===== src/rtl/vga_fb_scanout.sv =====
// rtl/vga_fb_scanout.sv - VGA scan-out engine with scaling, packed pixels and tear-free page flip
//
// Ports:
//   clk          rising-edge system clock
//   rst_n        synchronous reset, active-low
//   pix_en       pixel tick; counters and pipeline advance only when high
//   fb_base      new frame base word address
//   fb_base_wr   one-cycle strobe, captures fb_base as pending base
//   mem_addr     frame RAM port-B word address (registered)
//   mem_rdata    frame RAM port-B read data (RAM_LAT clk after address)
//   hsync/vsync  sync outputs, active level SYNC_POL
//   color        pixel value, 0 outside the active area
//   active       high when color is a visible pixel
//   frame_start  one-clk pulse on the tick where counters sit at (0,0)
//   flip_done    one-clk pulse when a pending base is applied
module vga_fb_scanout #(
    parameter int          H_ACTIVE    = 640,
    parameter int          H_FP        = 16,
    parameter int          H_SYNC      = 96,
    parameter int          H_BP        = 48,
    parameter int          V_ACTIVE    = 480,
    parameter int          V_FP        = 10,
    parameter int          V_SYNC      = 2,
    parameter int          V_BP        = 33,
    parameter bit          SYNC_POL    = 1'b0,
    parameter int          SCALE_SHIFT = 2,
    parameter int          ADDR_W      = 15,
    parameter int          DATA_W      = 16,
    parameter int          PIX_W       = 8,
    parameter int          RAM_LAT     = 1,
    parameter int unsigned BASE_RST    = 0
) (
    input  logic              clk,
    input  logic              rst_n,
    input  logic              pix_en,
    input  logic [ADDR_W-1:0] fb_base,
    input  logic              fb_base_wr,
    output logic [ADDR_W-1:0] mem_addr,
    input  logic [DATA_W-1:0] mem_rdata,
    output logic              hsync,
    output logic              vsync,
    output logic [PIX_W-1:0]  color,
    output logic              active,
    output logic              frame_start,
    output logic              flip_done
);

    localparam int H_TOTAL  = H_ACTIVE + H_FP + H_SYNC + H_BP;
    localparam int V_TOTAL  = V_ACTIVE + V_FP + V_SYNC + V_BP;
    localparam int HC_W     = $clog2(H_TOTAL);
    localparam int VC_W     = $clog2(V_TOTAL);
    localparam int HS_START = H_ACTIVE + H_FP;
    localparam int HS_END   = HS_START + H_SYNC;
    localparam int VS_START = V_ACTIVE + V_FP;
    localparam int VS_END   = VS_START + V_SYNC;
    localparam int PACK     = DATA_W / PIX_W;
    localparam int PACK_SH  = $clog2(PACK);
    localparam int LANE_W   = (PACK_SH > 0) ? PACK_SH : 1;
    localparam int WPR      = (H_ACTIVE >> SCALE_SHIFT) / PACK;

    localparam logic [HC_W-1:0]   H_LAST     = HC_W'(H_TOTAL - 1);
    localparam logic [VC_W-1:0]   V_LAST     = VC_W'(V_TOTAL - 1);
    localparam logic [VC_W-1:0]   V_SUB_MASK = VC_W'((1 << SCALE_SHIFT) - 1);
    localparam logic [HC_W-1:0]   LANE_MASK  = HC_W'(PACK - 1);
    localparam logic [ADDR_W-1:0] BASE_INIT  = ADDR_W'(BASE_RST);
    localparam logic [ADDR_W-1:0] ROW_STEP   = ADDR_W'(WPR);
    localparam logic [1:0]        SLOT_LAST  = 2'(RAM_LAT);

    logic [HC_W-1:0]   r_h;
    logic [VC_W-1:0]   r_v;
    logic [ADDR_W-1:0] r_base;
    logic [ADDR_W-1:0] r_pend_base;
    logic              r_pending;
    logic [ADDR_W-1:0] r_row;
    logic [ADDR_W-1:0] r_mem_addr;

    // Sideband stages travelling alongside the RAM access, one per tick.
    logic              r_s_vis  [0:RAM_LAT];
    logic              r_s_hs   [0:RAM_LAT];
    logic              r_s_vs   [0:RAM_LAT];
    logic [LANE_W-1:0] r_s_lane [0:RAM_LAT];

    // The RAM runs on every clk, but ticks may be sparse. Each issued address
    // carries a slot tag (tick number mod RAM_LAT+1); its data is parked in
    // that slot exactly RAM_LAT+1 clk after issue. The output tick that
    // consumes it has the same slot number, so it reads the parked word, or
    // takes mem_rdata directly when the data lands on that very edge.
    logic              r_pe_sh  [0:RAM_LAT];
    logic [1:0]        r_tag_sh [0:RAM_LAT];
    logic [1:0]        r_slot;
    logic [DATA_W-1:0] r_buf    [0:3];

    logic              r_hsync;
    logic              r_vsync;
    logic              r_active;
    logic [PIX_W-1:0]  r_color;
    logic              r_frame_start;
    logic              r_flip_done;

    logic              w_line_end;
    logic              w_frame_end;
    logic              w_row_step;
    logic              w_flip_req;
    logic [ADDR_W-1:0] w_flip_val;
    logic              w_flip_now;
    logic [ADDR_W-1:0] w_base_next;
    logic [HC_W-1:0]   w_px;
    logic [ADDR_W-1:0] w_addr;
    logic [LANE_W-1:0] w_lane;
    logic              w_vis;
    logic              w_hs_on;
    logic              w_vs_on;
    logic              w_fresh;
    logic              w_bypass;
    logic [DATA_W-1:0] w_data;
    logic [PIX_W-1:0]  w_pix;

    assign w_line_end  = (r_h == H_LAST);
    assign w_frame_end = w_line_end && (r_v == V_LAST);
    assign w_row_step  = w_line_end && ((r_v & V_SUB_MASK) == V_SUB_MASK)
                         && (int'(r_v) < V_ACTIVE);

    // A write landing on the wrap tick itself wins over any older pending value.
    assign w_flip_req  = fb_base_wr || r_pending;
    assign w_flip_val  = fb_base_wr ? fb_base : r_pend_base;
    assign w_flip_now  = pix_en && w_frame_end && w_flip_req;
    assign w_base_next = w_flip_now ? w_flip_val : r_base;

    assign w_px    = r_h >> SCALE_SHIFT;
    assign w_addr  = r_row + ADDR_W'(w_px >> PACK_SH);
    assign w_lane  = LANE_W'(w_px & LANE_MASK);
    assign w_vis   = (int'(r_h) < H_ACTIVE) && (int'(r_v) < V_ACTIVE);
    assign w_hs_on = (int'(r_h) >= HS_START) && (int'(r_h) < HS_END);
    assign w_vs_on = (int'(r_v) >= VS_START) && (int'(r_v) < VS_END);

    assign w_fresh  = r_pe_sh[RAM_LAT];
    assign w_bypass = w_fresh && (r_tag_sh[RAM_LAT] == r_slot);
    assign w_data   = w_bypass ? mem_rdata : r_buf[r_slot];
    assign w_pix    = w_data[int'(r_s_lane[RAM_LAT]) * PIX_W +: PIX_W];

    always_ff @(posedge clk) begin
        if (!rst_n) begin
            r_h           <= '0;
            r_v           <= '0;
            r_base        <= BASE_INIT;
            r_pend_base   <= BASE_INIT;
            r_pending     <= 1'b0;
            r_row         <= BASE_INIT;
            r_mem_addr    <= BASE_INIT;
            r_slot        <= '0;
            r_hsync       <= ~SYNC_POL;
            r_vsync       <= ~SYNC_POL;
            r_active      <= 1'b0;
            r_color       <= '0;
            r_frame_start <= 1'b0;
            r_flip_done   <= 1'b0;
            for (int i = 0; i <= RAM_LAT; i++) begin
                r_s_vis[i]  <= 1'b0;
                r_s_hs[i]   <= 1'b0;
                r_s_vs[i]   <= 1'b0;
                r_s_lane[i] <= '0;
                r_pe_sh[i]  <= 1'b0;
                r_tag_sh[i] <= '0;
            end
        end else begin
            if (w_flip_now) begin
                r_base    <= w_flip_val;
                r_pending <= 1'b0;
            end else if (fb_base_wr) begin
                r_pend_base <= fb_base;
                r_pending   <= 1'b1;
            end
            r_flip_done   <= w_flip_now;
            r_frame_start <= pix_en && (r_h == '0) && (r_v == '0);

            r_pe_sh[0]  <= pix_en;
            r_tag_sh[0] <= r_slot;
            for (int i = 1; i <= RAM_LAT; i++) begin
                r_pe_sh[i]  <= r_pe_sh[i-1];
                r_tag_sh[i] <= r_tag_sh[i-1];
            end

            if (pix_en) begin
                if (w_line_end) begin
                    r_h <= '0;
                    r_v <= (r_v == V_LAST) ? '0 : r_v + 1'b1;
                end else begin
                    r_h <= r_h + 1'b1;
                end

                if (w_frame_end) begin
                    r_row <= w_base_next;
                end else if (w_row_step) begin
                    r_row <= r_row + ROW_STEP;
                end

                r_mem_addr  <= w_addr;
                r_slot      <= (r_slot == SLOT_LAST) ? '0 : r_slot + 1'b1;

                r_s_vis[0]  <= w_vis;
                r_s_hs[0]   <= w_hs_on;
                r_s_vs[0]   <= w_vs_on;
                r_s_lane[0] <= w_lane;
                for (int i = 1; i <= RAM_LAT; i++) begin
                    r_s_vis[i]  <= r_s_vis[i-1];
                    r_s_hs[i]   <= r_s_hs[i-1];
                    r_s_vs[i]   <= r_s_vs[i-1];
                    r_s_lane[i] <= r_s_lane[i-1];
                end

                r_hsync  <= r_s_hs[RAM_LAT] ? SYNC_POL : ~SYNC_POL;
                r_vsync  <= r_s_vs[RAM_LAT] ? SYNC_POL : ~SYNC_POL;
                r_active <= r_s_vis[RAM_LAT];
                r_color  <= r_s_vis[RAM_LAT] ? w_pix : '0;
            end
        end
    end

    // Parking slots hold only in-flight data; no reset needed.
    always_ff @(posedge clk) begin
        if (w_fresh) begin
            r_buf[r_tag_sh[RAM_LAT]] <= mem_rdata;
        end
    end

    assign mem_addr    = r_mem_addr;
    assign hsync       = r_hsync;
    assign vsync       = r_vsync;
    assign active      = r_active;
    assign color       = r_color;
    assign frame_start = r_frame_start;
    assign flip_done   = r_flip_done;

endmodule


===== config.mk =====
export PLATFORM = asap7
export DESIGN_NAME = vga_fb_scanout
export DESIGN_NICKNAME = d
export VERILOG_FILES = /design/src/rtl/vga_fb_scanout.sv
export SDC_FILE = /design/constraint.sdc
export NUM_CORES = 1
export LEC_CHECK = 0
export ABC_CLOCK_PERIOD_IN_PS = 275
export BUFFER_PORTS_ARGS = -buffer_cell BUFx2_ASAP7_75t_R
export CORE_ASPECT_RATIO = 0.5
export CORE_MARGIN = 1
export CORE_UTILIZATION = 61
export CORNER = BC
export DETAILED_ROUTE_END_ITERATION = 10
export PLACE_DENSITY = 0.84
export SLEW_MARGIN = 20
export SYNTH_ARGS = -nofsm -noshare
export SYNTH_HDL_FRONTEND = slang
export SYNTH_SLANG_ARGS = --single-unit

===== constraint.sdc =====
# times in ps, capacitances in fF
create_clock -name clk -period 275 [get_ports clk]
set_input_delay 27.5 -clock clk [delete_from_list [all_inputs] [get_ports clk]]
set_output_delay 27.5 -clock clk [all_outputs]
set_load 2 [all_outputs]

==> run metrics, run 1 <==
RePlAce Congestion=0.5605; Tmin final=257.6 ps; Final Core Density=0.6888; Leak=slightly above 0.09 uW; Remaining Overflow, GRT=0; max cap viols=0; critical path capture point type=flop; share of the synthesized area in the top cell type=0.4063; Post-synth top cells=DFFHQNx1, INVx1, NAND2x1; DR iter-0 viols=248; RSZ-0062 raised after global routing=false; register bit total from synthesis=176; Crit Path Max Fanout=11; clock sink count=176; Initial Util=0.6228; area of the core=202.8 sq um; Multi-input gate area=64.46 sq um; Placed Cells=roughly 1100; # port buffers=62; Die Ht=12.18 microns; CTS H-Tree Depth=4; TritonCTS clock tree=done; worst-skew pair later-pin latency=65 ps; IO Pins=63; antenna cell count=0; cell family with most CP delay=simple AND/OR/NAND/NOR gates; Mapped Cells=between 900 and 1000; fmax=3.882 GHz; total iterations of the first detailed-routing run=4; Largest stage delay, worst path=62 ps; WL final=2320 microns; Worst EP required=335 ps; fin crit share=0.9366; post-DR vias/cell=7.628; DIE AREA=272.1 sq um; Layout area overhead=10.60%; Setup Skew=just over 6 ps; Max rail drop VDD=around 5700 uV; Final ANT Viol Nets=0; Layout fillers=between 900 and 1000; outcome=complete, no violations; Num CTS Buffers=17; CP arrival=317 ps; Distinct cells, synth=41; clk buf depth=2; Final setup viols=0; Clk pin slew, worst setup/hold paths=15 ps; Startpoint Class=flop; # DRC=0; syn_area_per_cell=approximately 0.13 sq um; synth top area cells=DFFHQNx1, NAND2x1, OA211x2; DIE WIDTH=22.35 microns; Resized cells post-CTS=0; sequential element share of the synthesized area=0.4063; Netlist Area Pre-Place=126.3 sq um; syn nets=1028; WS Path Type=reg2reg; pwr/cell area=16450 nW/um^2; crit-path cells=OR4x1 -> OR2x2 -> OR5x1 -> BUFx3 -> AND2x2 -> AO22x1; non-filler cells, final=~1200; row cnt=37; yosys warns=1; fin. max-slew vios=0; Setup TNS=0 ps; Async SR Flop Fraction=0; largest net degree at the start of global routing=65; Synth Flop Type=DFFHQNx1; Avg WL per Cell=1.986 microns; Design Power=about 2300 uW; Slowest cell on crit path=OR5x1; Worst slew margin=0.6321; Tot GR Track Use=0.1061; Final Hold Fails=0; vias in the first global route=8226; worst min path class=in2reg; CTS Root Cell=BUFx4; Hold WS=2.955 ps; share of layout cells above drive strength 1=0.3473; post-synth top area cell=DFFHQNx1; top-count cell post-synth=DFFHQNx1; WP buf/inv=1; global-route wire length before repair=between 3000 and 4000 microns; worst-margin pin slew=117.7 ps; HPWL Detailed=about 1500 microns; Nets=1120; register area=approximately 51 sq um; vias=approximately 8900
## routing by layer
metal	routed length, microns	vias up	part of all wire	GRT usage
M1	-	3569	-	-
M2	884	4788	0.38	0.2449
M3	1162	492	0.50	0.2175
M4	227	61	0.098	0.02860
M5	47	0	0.020	0.02501
M6	0	0	0	0
M7	0	-	0	0
## cells by family after synthesis
kind of cell             Yosys count  share of synthesized area
AND/OR/NAND/NOR                  317                     0.2297
adder cells (fa/ha/maj)            6                   0.006810
AO/OA/AOI/OAI                    287                     0.2446
XOR/XNOR                          23                    0.02920
buffers and inverters            183                    0.08345
flip-flops                       176                     0.4063
## repair_timing
action / CTS / global route
setup buffers: 0 / 0
endpoints found under the hold margin: 88 / 0
hold buffers: 48 / 0
## report_power, final
group | total (uW) | switching [uW] | internal (uW)
logic | 294 | 126 | 168
registers | 1090 | 44.3 | 1040
clock network | 915 | 349 | 567
total | 2300 | 519 | 1780
## cell usage in the layout (no fill, tap or decap), types with 5 or more instances in the layout
cell type	netlist	final
NOR2x1	66	66
AO32x1	13	13
AOI21x1	11	11
AO22x1	9	9
AND3x1	32	32
AND2x2	28	28
AO21x1	93	93
AND4x1	11	11
OR2x2	9	9
BUFx10	0	16
DFFHQNx1	176	175
OA211x2	77	77
BUFx2	57	114
NAND2x1	104	104
BUFx3	11	33
XOR2x2	11	11
OAI22x1	14	14
INVx1	108	108
OR5x1	7	7
MAJx2	5	5
OA21x2	49	49
OAI21x1	11	11
XNOR2x2	12	12
OR4x1	11	11
OR3x1	38	38
## worst register-to-register path, stage delays in order (launching register included)
cell and delay (ps):
DFFHQNx1 56, OR4x1 35, OR2x2 20, OR5x1 62, BUFx3 36, AND2x2 25, AO22x1 20
## cell type report
| class | count | share of cell area |
|---|---|---|
| multi-input cells | 633 | 0.4614 |
| well taps | 74 | 0.01545 |
| clock inverters | 1 | 0.0005218 |
| repair buffers | 145 | 0.08015 |
| inverters | 111 | 0.03507 |
| flip-flops and latches | 176 | 0.3675 |
| clock buffers | 28 | 0.03997 |
## flip-flops by register name (all words and copies together) (netlist names), 2 cells and up, named ones only
| register | cells |
|---|---|
| r_buf | 64 |
| mem_addr | 15 |
| r_base | 15 |
| r_pend_base | 15 |
| r_row | 15 |
| r_h | 10 |
| r_v | 10 |
| color | 8 |
| r_tag_sh | 4 |
| r_pe_sh | 2 |
| r_s_hs | 2 |
| r_s_lane | 2 |
| r_s_vis | 2 |
| r_s_vs | 2 |
| r_slot | 2 |
## path summary, 6_finish.rpt
kind                        from         endpoint  slack [ps]  depth (start not counted)
setup / recovery          r_h[3]  r_pend_base[11]          17                          6
hold / removal        fb_base[8]   r_pend_base[8]           3                          5
setup reg to reg          r_h[3]  r_pend_base[11]          17                          6
hold reg to reg   r_tag_sh[0][0]   r_tag_sh[0][2]          34                          1
## stage by stage
step / cell area [sq um] / setup slack [ps]
6_report: 139.7 / 17.42
5_1_grt: 139.7 / 16.97
4_1_cts: 139.7 / 24.24
3_5_place_dp: 130.5 / 19.13
3_3_place_gp: 130.5 / 22.12
2_1_floorplan: 126.3 / 39.89
(Power assumes the default switching activity.)
==> run 2, diff against run 1 <==
--- a/config.mk
+++ b/config.mk
@@ -6,13 +6,13 @@
 export NUM_CORES = 1
 export LEC_CHECK = 0
 export ABC_CLOCK_PERIOD_IN_PS = 275
-export BUFFER_PORTS_ARGS = -buffer_cell BUFx2_ASAP7_75t_R
 export CORE_ASPECT_RATIO = 0.5
 export CORE_MARGIN = 1
 export CORE_UTILIZATION = 61
 export CORNER = BC
 export DETAILED_ROUTE_END_ITERATION = 10
-export PLACE_DENSITY = 0.84
+export DONT_BUFFER_PORTS = 1
+export PLACE_DENSITY = 0.81
 export SLEW_MARGIN = 20
 export SYNTH_ARGS = -nofsm -noshare
 export SYNTH_HDL_FRONTEND = slang
==> run 2 against run 1 <==
  * First-iteration DRC count grew 10%
  * Clock-buffer cell count shrank 5
  * Routed wire length rose by 5.5%
==> run metrics, run 2 (synthesized netlist as in run 1, its figures left out) <==
Reg2Reg Depth=6; Final setup viols=0; DIE AREA=272.1 sq um; Largest stage delay, worst path=64 ps; largest net degree at the start of global routing=between 60 and 70; Remaining Overflow, GRT=0; total iterations of the first detailed-routing run=5; vias in the first global route=8046; antenna cell count=0; Die Ht=12.18 microns; Design Power=2263 uW; cell family with most CP delay=simple AND/OR/NAND/NOR gates; WP buf/inv=0; TritonCTS clock tree=done; DIE WIDTH=22.35 microns; most frequent cells in the layout=DFFHQNx1, BUFx2, INVx1; Resized cells post-CTS=0; WS Path Type=reg2reg; Leak=0.09280 uW; Nets=between 1000 and 1500; crit-path cells=OR4x1 -> OR2x2 -> OR5x1 -> AND2x4 -> OR4x1 -> AOI22x1; Layout area overhead=11.00%; clock sink count=176; CP arrival=between 300 and 400 ps; non-filler cells, final=approximately 1200; CTS Root Cell=BUFx4; Clk pin slew, worst setup/hold paths=13 ps; # port buffers=0; Startpoint Class=flop; hold path depth=4; Setup Skew=7.068 ps; crit-path most repeated cell=OR4x1; vias=8999; Tot GR Track Use=0.1094; Flop pwr share=0.481; IO Pins=63; Initial Util=0.6228; Post-CTS Setup Inserts=0; RSZ-0062 raised after global routing=false; Clock power frac=0.384; Slowest cell on crit path=OR5x1; Final ANT Viol Nets=0; row cnt=37; power share of the combinational group=0.135; leading cell type in the layout, fill and taps excluded=DFFHQNx1; global-route wire length before repair=3902 microns; CTS Hold Bufs=roughly 100; fin. max-slew vios=0; fin crit share=0.9118; fmax=3.988 GHz; Final Core Density=0.6913; critical path capture point type=flop; Num CTS Buffers=17; Placed Cells=1031; max reg flops=64; Int Pwr=approximately 1700 uW; Net Sw Power=between 500 and 600 uW; worst-skew pair later-pin latency=67 ps; Worst EP required=327 ps; outcome=complete, no violations; max cap viols=0; Crit Path Max Fanout=11; DR iter-0 viols=273; clk buf depth=2; Crit path depth=6; share of layout cells above drive strength 1=0.3515; WL final=2448 microns; Tmin final=250.8 ps; worst min path class=in2reg; Worst slew margin=0.4330; Layout fillers=998; Max rail drop VDD=between 5000 and 6000 uV; switching fraction of total power=0.2482; Setup TNS=0 ps; pwr/cell area=16140 nW/um^2; Final Hold Fails=0; CTS H-Tree Depth=4; area of the core=202.8 sq um; worst-margin pin slew=181.4 ps; Avg WL per Cell=2.083 microns; # DRC=0; post-DR vias/cell=7.659; HPWL Detailed=1571 microns; RePlAce Congestion=0.5496
run 2: layer usage:
metal  global-route usage  up-vias  wire length, microns
M2                 0.2583     4801                   952
M1                      -     3580                     -
M3                 0.2216      555                  1189
M5                0.02350        0                    53
M6                      0        0                     0
M4                0.02846       63                   252
M7                      0        -                     0
run 2: worst paths after layout:
check,startpoint,slack [ps],endpoint
worst max-delay path,r_h[3],24,r_row[10]
worst min-delay path,fb_base[5],2,r_pend_base[5]
worst max register to register,r_h[3],24,r_row[10]
worst min register to register,r_pe_sh[0][0],31,r_pe_sh[0][1]
run 2: per-stage QoR:
step	hold WS [ps]	setup WS (ps)	instance area, sq um
6_report	1.668	24.25	140.2
5_1_grt	0.3827	16.94	140.2
4_1_cts	0.02347	27.73	139.5
3_5_place_dp	31.59	30.93	126.3
3_3_place_gp	31.52	32.79	126.3
2_1_floorplan	31.08	39.89	126.3
run 2: worst register-to-register path, stage by stage, from the launching register on:
cell      delay, ps
DFFHQNx1         49
OR4x1            34
OR2x2            21
OR5x1            64
AND2x4           30
OR4x1            29
AOI22x1          11
run 2: power by group through the flow:
stage | Clock, uW | Combinational, uW | Sequential [uW]
after global placement | 0 | 242 | 1120
final | 869 | 306 | 1090
after detailed placement | 0 | 244 | 1120
after floorplan | 0 | 239 | 1110
after global routing | 907 | 318 | 1090
after CTS | 872 | 299 | 1090
run 2: cell type report:
| type | instances | area [sq um] | area share |
|---|---|---|---|
| multi-input combinational | 633 | 64.46 | 0.4597 |
| clock inverter | 9 | 1.254 | 0.008942 |
| timing repair buffer | 149 | 11.58 | 0.08256 |
| clock buffer | 23 | 4.534 | 0.03234 |
| inverter | 111 | 4.899 | 0.03494 |
| sequential | 176 | 51.34 | 0.3661 |
| tap | 74 | 2.158 | 0.01539 |
==> run 3, diff against run 2 <==
==> constraint.sdc (replaced) <==
# times in ps, capacitances in fF
create_clock -name clk -period 275 [get_ports clk]
set_input_delay 55 -clock clk [delete_from_list [all_inputs] [get_ports clk]]
set_output_delay 55 -clock clk [all_outputs]
set_load 2 [all_outputs]
==> run 3 against run 2 <==
  * Total power rose by 0.11%
  * Routed wire length down 5.6%
  * Global-route usage is 0.47 points lower
  * Final area decreased by 4.8%
  * Critical path type unchanged
  * Largest power group unchanged
==> run metrics, run 3 (synthesized netlist as in run 1, its figures left out) <==
RePlAce Congestion=0.5631; RSZ-0062 raised after global routing=false; Final setup viols=0; Clk pin slew, worst setup/hold paths=14 ps; M3 routed WL=roughly 1100 microns; CTS Hold Bufs=20; Num CTS Buffers=17; # port buffers=0; HPWL Detailed=around 1600 microns; wire length on M2=between 800 and 900 microns; Final Hold Fails=0; max cap viols=0; row cnt=37; area of the core=202.8 sq um; setup slack, reg-to-reg=28 ps; Layout fillers=1001; Max rail drop VDD=~6400 uV; Flop pwr share=0.480; Net Sw Power=520.8 uW; worst min path class=in2reg; antenna cell count=0; switching fraction of total power=0.2299; IO Pins=63; Post-CTS Setup Inserts=0; CP arrival=306 ps; pwr/cell area=16980 nW/um^2; Leak=0.08886 uW; vias=between 8000 and 9000; Nets=~1000; Initial Util=0.6228; Remaining Overflow, GRT=0; Clock power frac=0.405; M4 routed WL=236 microns; Worst EP required=334 ps; critical path capture point type=flop; TritonCTS clock tree=done; largest net degree at the start of global routing=55; fin crit share=0.8990; Multi-input gate area=64.46 sq um; DR iter-0 viols=237; # DRC=0; WS Path Type=reg2reg; Int Pwr=1744 uW; fmax=4.045 GHz; post-route cell area=133.4 sq um; Worst slew margin=0.6729; Avg WL per Cell=2.138 microns; total iterations of the first detailed-routing run=4; Resized cells post-CTS=0; Final ANT Viol Nets=0; share of layout cells above drive strength 1=0.2910; global-route wire length before repair=~3700 microns; Setup TNS=0 ps; vias in the first global route=7738; Tmin final=247.2 ps; Layout area overhead=5.632%; DIE WIDTH=22.35 microns; clock sink count=176; worst-margin pin slew=104.7 ps; WL final=2311 microns; power share of the combinational group=0.115; fin. max-slew vios=0; CTS Root Cell=BUFx4; most frequent cells in the layout=DFFHQNx1, INVx1, NAND2x1; max reg flops=64; DIE AREA=roughly 270 sq um; Crit Path Max Fanout=13; leading cell type in the layout, fill and taps excluded=DFFHQNx1; outcome=complete, no violations; Area after DPL=126.2 sq um; Tot GR Track Use=0.1047; post-DR vias/cell=7.867; clk buf depth=2; Setup Skew=~4.2 ps; Die Ht=12.18 microns; worst-skew pair later-pin latency=~64 ps; CTS H-Tree Depth=4; Startpoint Class=flop; register area=51.34 sq um
## run 3: changes by cell type in the layout (fill, tap and decap cells not counted), sizes merged
| cell | change |
|---|---|
| BUF | -89 |
| CKINVDC | -2 |
| INV | -3 |
## run 3: worst paths after layout
path,to,start,depth (start not counted)
min reg2reg,r_pe_sh[0][1],r_pe_sh[0][0],1
max reg2reg,r_pend_base[7],r_h[3],6
min,r_pend_base[9],fb_base_wr,2
max,r_pend_base[7],r_h[3],6
## run 3: metrics by stage
step / worst slack [ps] / hold slack (ps) / util / instances / power (uW)
after CTS: 28.82 / 0.06801 / 0.6578 / 1081 / 2271
after detailed placement: 26.04 / 33.32 / 0.6223 / 1030 / 1363
final: 27.78 / 4.626 / 0.6578 / 1081 / 2265
after global placement: 28.03 / 32.99 / 0.6223 / 1030 / 1359
after global routing: 18.61 / 0.8194 / 0.6578 / 1081 / 2318
after floorplan: 24.75 / 32.84 / - / 992 / 1353
## run 3: power by group through the flow
stage / combinational [uW] / clock [uW] / sequential [uW]
CTS: 259 / 924 / 1090
detailed placement: 245 / 0 / 1120
finish: 260 / 918 / 1090
global route: 271 / 957 / 1090
global placement: 243 / 0 / 1120
floorplan: 239 / 0 / 1110
## run 3: layout make-up
| type | instances | area share |
|---|---|---|
| clock inverter | 4 | 0.002950 |
| clock buffer | 27 | 0.04010 |
| timing repair buffer | 56 | 0.03628 |
| inverter | 111 | 0.03671 |
| tap | 74 | 0.01617 |
| sequential | 176 | 0.3847 |
| multi-input combinational | 633 | 0.4831 |
## run 3: critical path, cell delays in order, from the launching register on
cell      delay, ps
DFFHQNx1         48
OR4x1            34
OR2x2            21
OR5x1            63
BUFx3            32
AND2x2           21
AO22x1           19
## run 3: per-layer routing
| layer | share of wire | GRT usage | vias to the layer above |
|---|---|---|---|
| M1 | - | - | 3394 |
| M2 | 0.38 | 0.2419 | 4536 |
| M3 | 0.49 | 0.2142 | 511 |
| M4 | 0.10 | 0.02945 | 63 |
| M5 | 0.022 | 0.02380 | 0 |
| M6 | 0 | 0 | 0 |
| M7 | 0 | 0 | - |
